===== src/rtl/program_loader.sv =====
// Instruction-memory writer: packs a high-byte-first stream into 16-bit words,
// stalls the core during the load and verifies a trailing XOR checksum byte.
module program_loader #(
  parameter int ADDR_WIDTH = 4,
  parameter int WORD_COUNT = 15
) (
  input  logic                  clk,
  input  logic                  rst_n,
  input  logic                  start,
  input  logic                  in_valid,
  input  logic [7:0]            in_data,
  output logic                  in_ready,
  output logic                  mem_write_enable,
  output logic [ADDR_WIDTH-1:0] mem_write_address,
  output logic [15:0]           mem_write_data,
  output logic                  cpu_hold,
  output logic                  done,
  output logic                  error,
  output logic [2:0]            fsm_state
);

  localparam logic [2:0] S_IDLE  = 3'd0;
  localparam logic [2:0] S_HIGH  = 3'd1;
  localparam logic [2:0] S_LOW   = 3'd2;
  localparam logic [2:0] S_CHECK = 3'd3;
  localparam logic [2:0] S_DONE  = 3'd4;

  localparam logic [ADDR_WIDTH-1:0] LAST_ADDR = ADDR_WIDTH'(WORD_COUNT - 1);

  // Handshake: a byte transfers on a rising edge where in_valid & in_ready;
  // in_ready depends only on registered state, never on in_valid.
  logic [2:0]            state;
  logic [ADDR_WIDTH-1:0] addr;
  logic [7:0]            checksum;
  logic [7:0]            high_byte;
  logic                  accept;

  assign in_ready  = (state == S_HIGH) || (state == S_LOW) || (state == S_CHECK);
  assign cpu_hold  = (state != S_IDLE);
  assign done      = (state == S_DONE);
  assign fsm_state = state;
  assign accept    = in_valid && in_ready;

  always_ff @(posedge clk) begin
    if (!rst_n) begin
      state             <= S_IDLE;
      addr              <= '0;
      checksum          <= '0;
      high_byte         <= '0;
      error             <= 1'b0;
      mem_write_enable  <= 1'b0;
      mem_write_address <= '0;
      mem_write_data    <= '0;
    end else begin
      mem_write_enable <= 1'b0;
      case (state)
        S_IDLE: begin
          if (start) begin
            addr     <= '0;
            checksum <= '0;
            error    <= 1'b0;
            state    <= S_HIGH;
          end
        end
        S_HIGH: begin
          if (accept) begin
            high_byte <= in_data;
            checksum  <= checksum ^ in_data;
            state     <= S_LOW;
          end
        end
        S_LOW: begin
          if (accept) begin
            mem_write_enable  <= 1'b1;
            mem_write_address <= addr;
            mem_write_data    <= {high_byte, in_data};
            checksum          <= checksum ^ in_data;
            if (addr == LAST_ADDR) begin
              state <= S_CHECK;
            end else begin
              addr  <= addr + 1'b1;
              state <= S_HIGH;
            end
          end
        end
        S_CHECK: begin
          if (accept) begin
            error <= (in_data != checksum);
            state <= S_DONE;
          end
        end
        S_DONE: state <= S_IDLE;
        default: state <= S_IDLE;
      endcase
    end
  end

endmodule


===== config.mk =====
export PLATFORM = asap7
export DESIGN_NAME = program_loader
export DESIGN_NICKNAME = d
export VERILOG_FILES = /design/src/rtl/program_loader.sv
export SDC_FILE = /design/constraint.sdc
export NUM_CORES = 1
export LEC_CHECK = 0
export BUFFER_PORTS_ARGS = -buffer_cell BUFx2_ASAP7_75t_R
export CORE_ASPECT_RATIO = 0.75
export CORE_UTILIZATION = 55
export CORNER = WC
export CTS_BUF_LIST = BUFx2_ASAP7_75t_R
export DETAILED_ROUTE_END_ITERATION = 8
export HOLD_SLACK_MARGIN = 3.0
export PLACE_DENSITY = 0.88
export SYNTH_ARGS = -nofsm -noshare
export SYNTH_HDL_FRONTEND = slang
export SYNTH_SLANG_ARGS = --single-unit
export TNS_END_PERCENT = 100

===== constraint.sdc =====
# times in ps, capacitances in fF
create_clock -name clk -period 720 [get_ports clk]
set_clock_uncertainty 20 [all_clocks]
set_input_delay 36 -clock clk [delete_from_list [all_inputs] [get_ports clk]]
set_output_delay 36 -clock clk [all_outputs]
set_load 1 [all_outputs]

Yosys cells after proc, flatten, opt, wreduce, memory -nomap -nowiden --
Cells that the tools add are included.
Storage, ports and cells: register bits 45
Cells by class: add/sub/neg operators 1, equality and inequality tests 12, multiplexer cells 17, bitwise logic cells 1, reductions and logical operators 16
Operator list (count):
- $mux 8 | 2
- $pmux 8 s2 | 1
- $mux 3 | 4
- $mux 4 | 3
- $pmux 3 s4 | 1
- $ne 2x2->1 const B | 5
- $ne 8x8->1 | 1
- $pmux 4 s2 | 1
- $reduce_and 4->1 | 2
- $xor 8x8->8 | 1
- $eq 3x2->1 const B | 2
- $reduce_and 2->1 | 3
- $reduce_and 3->1 | 2
- $reduce_bool 2->1 | 3
- $add 4x1->4 const B | 1
- $eq 4x4->1 const B | 1
- $eq 3x1->1 const B | 1
- $eq 3x3->1 const B | 1
- $logic_not 3->1 | 1
- $mux 1 | 3
- $reduce_bool 3->1 | 1
- $logic_or 1x1->1 | 2
- $mux 2 | 1
- $ne 2x1->1 const B | 1
- 3 further kinds | 3

Depth between registers and ports, before layout --
Gate-level depths: netlist of run 1.
depth after elaboration 6, depth in mapped cells 8, depth with buffers taken out 4

Least setup slack after synthesis of run 1 --
No wires, ideal clock.
path kind register to register, from register state[2] (netlist: fsm_state[2]), to register mem_write_data[0], arrival 336.6 ps, setup slack 336.1 ps, cell stages (with the launch flop) 9, path through DFFHQNx1 -> BUFx12f -> NAND2x2 -> OR3x1 -> BUFx3 -> BUFx6f -> NAND2x1 -> OA211x2 -> BUFx3
Between the ends: longest elaborated chain between the ends 5
RTL lines:
- start, declared | line 32 | logic [2:0] state;
- start signal, assigned | line 46 | state <= S_IDLE;
- start signal, assigned | line 62 | state <= S_HIGH;
- start signal, assigned | line 69 | state <= S_LOW;
- $eq 3x1->1 or $eq 3x2->1 (tied branches) | line 38, 56
- $logic_or 1x1->1 (2 in series) | line 38 | assign in_ready = (state == S_HIGH) || (state == S_LOW) || (state == S_CHECK);
- $logic_and 1x1->1 | line 42 | assign accept = in_valid && in_ready;
- $reduce_and 2->1 (no source line) *
- end signal, assigned | line 76 | mem_write_data <= {high_byte, in_data};
- end, declared | line 15 | output logic [15:0] mem_write_data,
Every way passes the cells marked *; elsewhere a longest branch is shown, timed or not. A chain may end at the register's enable or synchronous reset.

Final worst setup path of run 1 --
from register state[0] (netlist: fsm_state[0]), to register mem_write_data[6]
Same word-level chain as after synthesis.

==> results of run 1 <==
-- registers in the layout (all words and copies together) (netlist names) --
name,cells
high_byte,8
addr,4
mem_write_enable,1
mem_write_address,4
fsm_state,3
mem_write_data,16
error,1
checksum,8
-- worst max path at each step --
stage / end / from
after floorplan: mem_write_data[0] / fsm_state[2]
after global placement: mem_write_data[6] / fsm_state[0]
after detailed placement: mem_write_data[7] / fsm_state[0]
after CTS: mem_write_data[6] / fsm_state[0]
after global routing: mem_write_data[6] / fsm_state[0]
final: mem_write_data[6] / fsm_state[0]
-- cell families (layout without fill, tap and decap cells) --
family	Yosys count	count (layout)	synth area share, %
simple gates	72	72	19.0
xor+xnor	9	9	4.08
flops	45	45	37.1
buf+inv	95	99	20.9
compound gates	58	58	18.9
-- critical path: stages (launching register included) --
cell	delay, ps
DFFHQNx1	152
NAND2x2	52
OR3x1	88
BUFx2	92
OA211x2	57
-- cell type report --
| class | count | area (um2) |
|---|---|---|
| multi-input combinational | 139 | 14.8 |
| inverter | 40 | 1.79 |
| clock inverter | 2 | 0.175 |
| sequential | 45 | 13.1 |
| timing repair buffer | 51 | 3.72 |
| fill | 332 | 26.4 |
| tap | 50 | 1.46 |
| clock buffer | 6 | 0.437 |
-- cells in the mapped netlist (3+ instances only) --
| master | instances |
|---|---|
| AND2x2 | 6 |
| OR4x1 | 3 |
| BUFx2 | 14 |
| AO32x1 | 9 |
| NOR2x1 | 5 |
| INVx2 | 3 |
| NAND2x1 | 31 |
| AND3x1 | 16 |
| AND5x1 | 3 |
| INVx1 | 37 |
| DFFHQNx1 | 45 |
| OA211x2 | 29 |
| BUFx6f | 8 |
| AO21x1 | 5 |
| BUFx3 | 30 |
| XNOR2x2 | 8 |
| OAI21x1 | 10 |
| BUFx12f | 3 |
| OR5x1 | 3 |
-- what timing repair did --
item,in CTS,in global routing
hold endpoints to repair,25,2
hold buffers,9,2
resized for setup,0,0
-- metal layers --
layer | GRT usage [%] | vias to the layer above
M1 | - | 896
M2 | 16.0 | 1171
M3 | 12.3 | 125
M4 | 2.60 | 31
M5 | 2.11 | 0
M6 | 0 | 0
M7 | 0 | -
-- where the power goes --
group	switching, mW	internal, mW
logic	0.00963	0.0101
registers	0.00236	0.0616
clock network	0.0195	0.00796
total	0.0315	0.0796
-- per-stage QoR --
stage,instances,instance area (um2),power (mW),utilization [%],setup slack (ps)
finish,333,35.5,0.112,57.4,234
global route,333,35.5,0.114,57.4,221
CTS,331,35.4,0.112,57.1,235
detailed placement,314,34.1,0.0857,55.1,248
global placement,314,34.1,0.0853,55.1,251
floorplan,279,35.4,0.0862,-,336
==> results.cfg, run 1 <==
[placed_design]
dp_hpwl_um = 395
portBuffers = 39
gp_congestion = 0.556

[worst_setup_path]
cp.arrival_ps = 529
timing.rr.end = mem_write_data[6]
worst_setup_path_start_kind = flop
worst_setup_path_end_kind = flop
criticalPathCategory = reg2reg
reg2reg_depth = 4
worstPathMaxFanout = 14
timing.rr.start = fsm_state[0]
regToRegSetupSlack_ps = 234
required_ps = 763

[run]
cap_violations = 0

[drt]
antenna_left = 0
drtIter0Drc = 103
drc = 0
vias_per_cell = 6.68
wl_m3_um = 248
firstDrtPassIters = 3
m4_length_um = 50
drt_wl_total_um = 545
highest_layer = M5
drt-wirelength-per-cell_um = 1.64
vias = 2223
wirelength_m2_um = 223

[sta]
finalSetupTns_ps = 0
setup_viol = 0
drv_slew = 0
finalCritPeriodShare_pct = 67.5
whs_ps = 5.62
rsz0062_at_grt = no
fin_crit_ps = 486
max_freq_mhz = 2060
worst_pin_slew_ps = 218
hold_viol = 0
relSlewSlack_pct = 31.8

[die]
coreArea_um2 = 62.0
rows = 25
dieArea_um2 = 101
io_pins = 40
die_x_um = 11.3
start_util_pct = 57.1
die_h_um = 8.94

[synth]
yosysTopAreaCell = DFFHQNx1
synth_top_area_share_pct = 37.1
mappedNetlistArea_um2 = 35.4
synth.distinct_cells = 28
syn-num-nets = 291
yosysWarnings = 1
ys_seq_elements = 45
syn_avg_cell_area_um2 = 0.127
ys_seq_area_share_pct = 37.1
synth_ff_type = DFFHQNx1
synthArstFlopShare_pct = 0
synthCells = 279
ys_top_cells_by_area = DFFHQNx1 (37%), OA211x2 (9.6%), NAND2x1 (7.7%)

[clock_network]
cts_tree = built
cts_buffers = 5
clock_latency_ps = 85
cts_setup_buffers = 0
clock_path_buffers = 2
cts_max_level = 2
clockRootBuffer = BUFx2
path_clk_slew_ps = 65
cts_sinks = 45

[global_route]
grtUsageTotal_pct = 6.75
overflow = 0
grt_max_degree = 51
grt_pass1_vias = 2038
grt_pass1_wl_um = 878

[cells_and_area]
diodes = 0
nets = 294
drive_above_1_share_pct = 39.9
final_cell_mix = BUFx2 (57), DFFHQNx1 (45), INVx1 (37)
area_growth_pct = 0.537
layout_commonest_cell = BUFx2

[pwr]
vdd_drop_max_uv = 978
p_leak_nw = 445
cellPowerDensity_mw_per_mm2 = 3140

[worst_hold_path]
worstHoldPathCells = 4
hp-start = in_data[5]
hp-class = in2reg
whs_endpoint = checksum[5]

[status]
status = complete, no violations
Note: power is estimated with default switching activity, not from simulation.
==> run 2, diff against run 1 <==
==> constraint.sdc (replaced) <==
# times in ps, capacitances in fF
create_clock -name clk -period 490 [get_ports clk]
set_clock_uncertainty 20 [all_clocks]
set_input_delay 24.5 -clock clk [delete_from_list [all_inputs] [get_ports clk]]
set_output_delay 24.5 -clock clk [all_outputs]
set_load 1 [all_outputs]
==> run 2 against run 1 <==
  * Combinational power grew 55%
  * Clock power is 47% higher
  * Global-route usage is 0.37 points higher
  * Final area rose by 3.1%
  * Register-to-register slack got worse by 170 ps
  * Core utilization up 1.8 points
  * Routed wire length rose by 2.4%
  * Die area unchanged
  * Critical path type unchanged
==> results.cfg, run 2 (synthesized netlist as in run 1, its figures left out) <==
[sta]
fin_crit_ps = 427
drv_slew = 0
finalCritPeriodShare_pct = 87.2
rsz0062_at_grt = no
max_freq_mhz = 2340
relSlewSlack_pct = 47.8
hold_viol = 0
setup_viol = 0
finalSetupTns_ps = 0
worst_pin_slew_ps = 167

[worst_setup_path]
regToRegSetupSlack_ps = 63
cp.arrival_ps = 471
required_ps = 534
timing.rr.start = fsm_state[0]
timing.rr.end = mem_write_data[6]
criticalPathCategory = reg2reg
worst_setup_path_start_kind = flop
reg2reg_depth = 5
worst_setup_path_end_kind = flop
worstPathMaxFanout = 24

[drt]
vias = 2342
drt-wirelength-per-cell_um = 1.60
firstDrtPassIters = 4
drtIter0Drc = 103
antenna_left = 0
drc = 0
drt_wl_total_um = 558
vias_per_cell = 6.73

[pwr]
cellPowerDensity_mw_per_mm2 = 4500
pwr-share-comb_pct = 18.8
fin_total_pwr_uw = 165
sw_frac_of_total_pct = 28.4
p_int_uw = 118
power_frac_seq_pct = 56.7
p_leak_nw = 463
p_clk_share_pct = 24.5
vdd_drop_max_uv = 1370
netSwitchingPower_uw = 46.8

[global_route]
grt_max_degree = 27
grt_pass1_wl_um = 915
grt_pass1_vias = 2064
overflow = 0
grtUsageTotal_pct = 7.12

[cells_and_area]
final_util_pct = 59.2
nets = 309
area_growth_pct = 3.67
layout_commonest_cell = BUFx2
multi_input_area_um2 = 14.8
regArea_um2 = 13.1
largest_register_ffs = 16
final_cell_mix = BUFx2 (71), DFFHQNx1 (45), INVx1 (37)
diodes = 0
largest-register = mem_write_data
fillers = 324
drive_above_1_share_pct = 43.0
reg.largest.list = mem_write_data: 16 flops, checksum: 8 flops, high_byte: 8 flops

[worst_hold_path]
whs_endpoint = fsm_state[0]
hp-start = rst_n
worstHoldPathCells = 3
hp-class = in2reg

[run]
cap_violations = 0

[clock_network]
cts_sinks = 45
cts_buffers = 5
clock_latency_ps = 84
path_clk_slew_ps = 66
clock_path_buffers = 2
cts_max_level = 2
clockRootBuffer = BUFx2
cts_tree = built
cts_setup_buffers = 0

[die]
die_x_um = 11.3
dieArea_um2 = 101
coreArea_um2 = 62.0
die_h_um = 8.94
io_pins = 40
rows = 25
start_util_pct = 57.1

[status]
status = complete, no violations

[placed_design]
portBuffers = 39
gp_congestion = 0.565
dp_hpwl_um = 394
## run 2: changes by cell type in the layout (fill, tap and decap cells not counted), sizes merged
cell  delta
BUF     +15
## run 2: layout make-up
type | count | area share, %
Clock buffer | 6 | 1.19
Inverter | 40 | 4.89
Clock inverter | 2 | 0.477
Tap cell | 50 | 3.98
Sequential cell | 45 | 35.8
Multi-Input combinational cell | 139 | 40.5
Timing Repair Buffer | 66 | 13.2
## run 2: what timing repair did
action / in CTS / in global routing
endpoints found under the hold margin: 30 / 0
hold buffers: 22 / 0
gates resized for setup: 0 / 0
## run 2: metal layers
layer / track usage, % / routed length, um / vias to the layer above / share of wire [%]
M1: - / - / 926 / -
M2: 17.1 / 222 / 1217 / 40
M3: 12.4 / 237 / 164 / 42
M4: 2.60 / 69 / 35 / 12
M5: 2.88 / 27 / 0 / 4.8
M6: 0 / 0 / 0 / 0
M7: 0 / 0 / - / 0
## run 2: worst max-delay path by stage
| stage | startpoint | to | slack (ps) | cells past startpoint |
|---|---|---|---|---|
| final | fsm_state[0] | mem_write_data[6] | 63 | 5 |
| after global routing | fsm_state[2] | high_byte[6] | 48 | 5 |
| after CTS | fsm_state[2] | high_byte[6] | 68 | 5 |
| after detailed placement | fsm_state[2] | high_byte[1] | 77 | 5 |
| after global placement | fsm_state[0] | mem_write_data[15] | 82 | 4 |
| after floorplan | fsm_state[2] | mem_write_data[0] | 106 | 8 |
## run 2: power by group through the flow
stage / combinational (mW) / clock, mW / sequential, mW
2_1_floorplan: 0.0300 / 0 / 0.0965
3_3_place_gp: 0.0282 / 0 / 0.0972
3_5_place_dp: 0.0287 / 0 / 0.0972
4_1_cts: 0.0311 / 0.0403 / 0.0936
5_1_grt: 0.0329 / 0.0428 / 0.0939
6_report: 0.0311 / 0.0404 / 0.0936
## run 2: metrics by stage
stage | cells | area [um2] | worst slack, ps | hold slack [ps]
2_1_floorplan | 279 | 35.4 | 106 | 15.6
3_3_place_gp | 318 | 34.4 | 82.0 | 68.9
3_5_place_dp | 318 | 34.4 | 77.4 | 70.5
4_1_cts | 348 | 36.7 | 67.8 | 6.84
5_1_grt | 348 | 36.7 | 47.7 | 8.16
6_report | 348 | 36.7 | 62.9 | 6.11
## run 2: worst max-delay path: stages, from the launching register on
cell,delay [ps]
DFFHQNx1,159
NAND2x2,35
OR3x1,50
BUFx3,62
NAND2x1,33
OA211x2,44
==> run 3, diff against run 2 <==
--- a/config.mk
+++ b/config.mk
@@ -6,13 +6,16 @@
 export NUM_CORES = 1
 export LEC_CHECK = 0
 export BUFFER_PORTS_ARGS = -buffer_cell BUFx2_ASAP7_75t_R
+export CELL_PAD_IN_SITES_DETAIL_PLACEMENT = 1
+export CELL_PAD_IN_SITES_GLOBAL_PLACEMENT = 1
 export CORE_ASPECT_RATIO = 0.75
-export CORE_UTILIZATION = 55
+export CORE_MARGIN = 1
+export CORE_UTILIZATION = 46
 export CORNER = WC
 export CTS_BUF_LIST = BUFx2_ASAP7_75t_R
 export DETAILED_ROUTE_END_ITERATION = 8
 export HOLD_SLACK_MARGIN = 3.0
-export PLACE_DENSITY = 0.88
+export PLACE_DENSITY = 0.92
 export SYNTH_ARGS = -nofsm -noshare
 export SYNTH_HDL_FRONTEND = slang
 export SYNTH_SLANG_ARGS = --single-unit
==> run 3 against run 2 <==
  * Clock power about the same
  * Final area rose by 1.1%
  * Non-clock buffer count increased by 4
  * Count of clock-buffer cells in the layout unchanged
  * Sequential cell count stayed put
  * Register-to-register slack worse by 25 ps
  * Routed wire length up 15%
  * Sequential share of layout area down 0.38 points
  * Via count is 1.2% higher
  * Highest routed layer unchanged
==> results.cfg, run 3 (synthesized netlist as in run 1, its figures left out) <==
[clock_network]
clock_path_buffers = 2
cts_tree = built
cts_sinks = 45
clockRootBuffer = BUFx2
path_clk_slew_ps = 65
cts_max_level = 2
cts_buffers = 5
cts_setup_buffers = 0
clock_latency_ps = 86

[die]
start_util_pct = 48.3
dieArea_um2 = 116
die_x_um = 12.1
coreArea_um2 = 73.2
die_h_um = 9.59
io_pins = 40
rows = 27

[worst_hold_path]
hp-class = in2reg
worstHoldPathCells = 3
hp-start = rst_n
whs_endpoint = fsm_state[0]

[status]
status = complete, no violations

[worst_setup_path]
cp.arrival_ps = 494
reg2reg_depth = 4
crit_chain = INVx1 > OR4x1 > NAND2x1 > OA211x2
required_ps = 532
timing.rr.start = fsm_state[2]
cpPeakStageDelay_ps = 154
criticalPathCategory = reg2reg
slowest_stage = DFFHQNx1
worst_setup_path_end_kind = flop
worst_setup_path_start_kind = flop
worstPathMaxFanout = 16
timing.rr.end = high_byte[2]
regToRegSetupSlack_ps = 38

[cells_and_area]
diodes = 0
largest-register = mem_write_data
final_cell_mix = BUFx2 (76), DFFHQNx1 (45), INVx1 (37)
fillers = 527
final_util_pct = 50.6
regArea_um2 = 13.1
multi_input_area_um2 = 14.8
area_growth_pct = 4.79
largest_register_ffs = 16
drive_above_1_share_pct = 43.7
layout_commonest_cell = BUFx2
nets = 313
reg.largest.list = mem_write_data: 16 flops, checksum: 8 flops, high_byte: 8 flops

[placed_design]
dp_slack_ps = 54.6
portBuffers = 39
gp_congestion = 0.539
dp_hpwl_um = 453

[sta]
drv_slew = 0
finalWorstSetupSlack_ps = 38.0
max_freq_mhz = 2210
relSlewSlack_pct = 38.6
finalCritPeriodShare_pct = 92.2
rsz0062_at_grt = no
hold_viol = 0
worst_pin_slew_ps = 196
setup_viol = 0
fin_crit_ps = 452
finalSetupTns_ps = 0

[drt]
firstDrtPassIters = 5
drt-wirelength-per-cell_um = 1.80
drc = 0
vias_per_cell = 6.65
drtIter0Drc = 70
drt_wl_total_um = 640
wirelength_m2_um = 268
vias = 2369
antenna_left = 0
m4_length_um = 56
wl_m3_um = 290

[global_route]
grtUsageTotal_pct = 6.96
grt_max_degree = 29
grt_pass1_vias = 2231
overflow = 0
grt_pass1_wl_um = 1040

[pwr]
cellPowerDensity_mw_per_mm2 = 4480
p_leak_nw = 465
vdd_drop_max_uv = 1380

[run]
cap_violations = 0
[run 3: repair_timing]
| action | in CTS | in global routing |
|---|---|---|
| hold buffers | 26 | 0 |
| resized for setup | 0 | 0 |
| hold endpoints to repair | 29 | 0 |
[run 3: worst max-delay path: cells and delay by family, from the launching register on]
family	cells	cell delay [ps]
and+or+nand+nor	2	168
DFF	1	154
AOI/OAI and AO/OA	1	46
buffers and inverters	1	40
[run 3: layer usage]
metal  part of all wire [%]  up-vias  global-route usage (%)
M1                        -      934                       -
M2                       42     1269                    16.1
M3                       45      135                    13.4
M4                      8.8       31                    2.18
M5                      3.9        0                    2.19
M6                        0        0                       0
M7                        0        -                       0
[run 3: layout make-up]
| type | count | area share, % |
|---|---|---|
| Sequential cell | 45 | 35.4 |
| Clock inverter | 2 | 0.472 |
| Tap cell | 54 | 4.25 |
| Inverter | 40 | 4.84 |
| Clock buffer | 6 | 1.18 |
| Timing Repair Buffer | 70 | 13.8 |
| Multi-Input combinational cell | 139 | 40.1 |
[run 3: worst max path at each step]
stage / start / end / slack (ps)
after floorplan: fsm_state[2] / mem_write_data[0] / 106
after CTS: fsm_state[2] / high_byte[2] / 42
final: fsm_state[2] / high_byte[2] / 38
after detailed placement: fsm_state[2] / high_byte[2] / 55
after global placement: fsm_state[2] / high_byte[7] / 67
after global routing: fsm_state[2] / high_byte[2] / 21
[run 3: through the flow]
step	power, mW	cell area, um2	instances	hold WS (ps)
2_1_floorplan	0.126	35.4	279	15.6
3_3_place_gp	0.126	34.5	322	72.0
3_5_place_dp	0.126	34.5	322	69.8
4_1_cts	0.166	37.0	356	9.64
6_report	0.166	37.0	356	10.1
5_1_grt	0.171	37.0	356	5.14
[run 3: where the power goes]
group	switching, mW	total [mW]	internal, mW	leakage (nW)
clock network	0.0286	0.0403	0.0117	8.49
logic	0.0154	0.0319	0.0162	341
registers	0.00330	0.0939	0.0905	115
total	0.0473	0.166	0.118	465
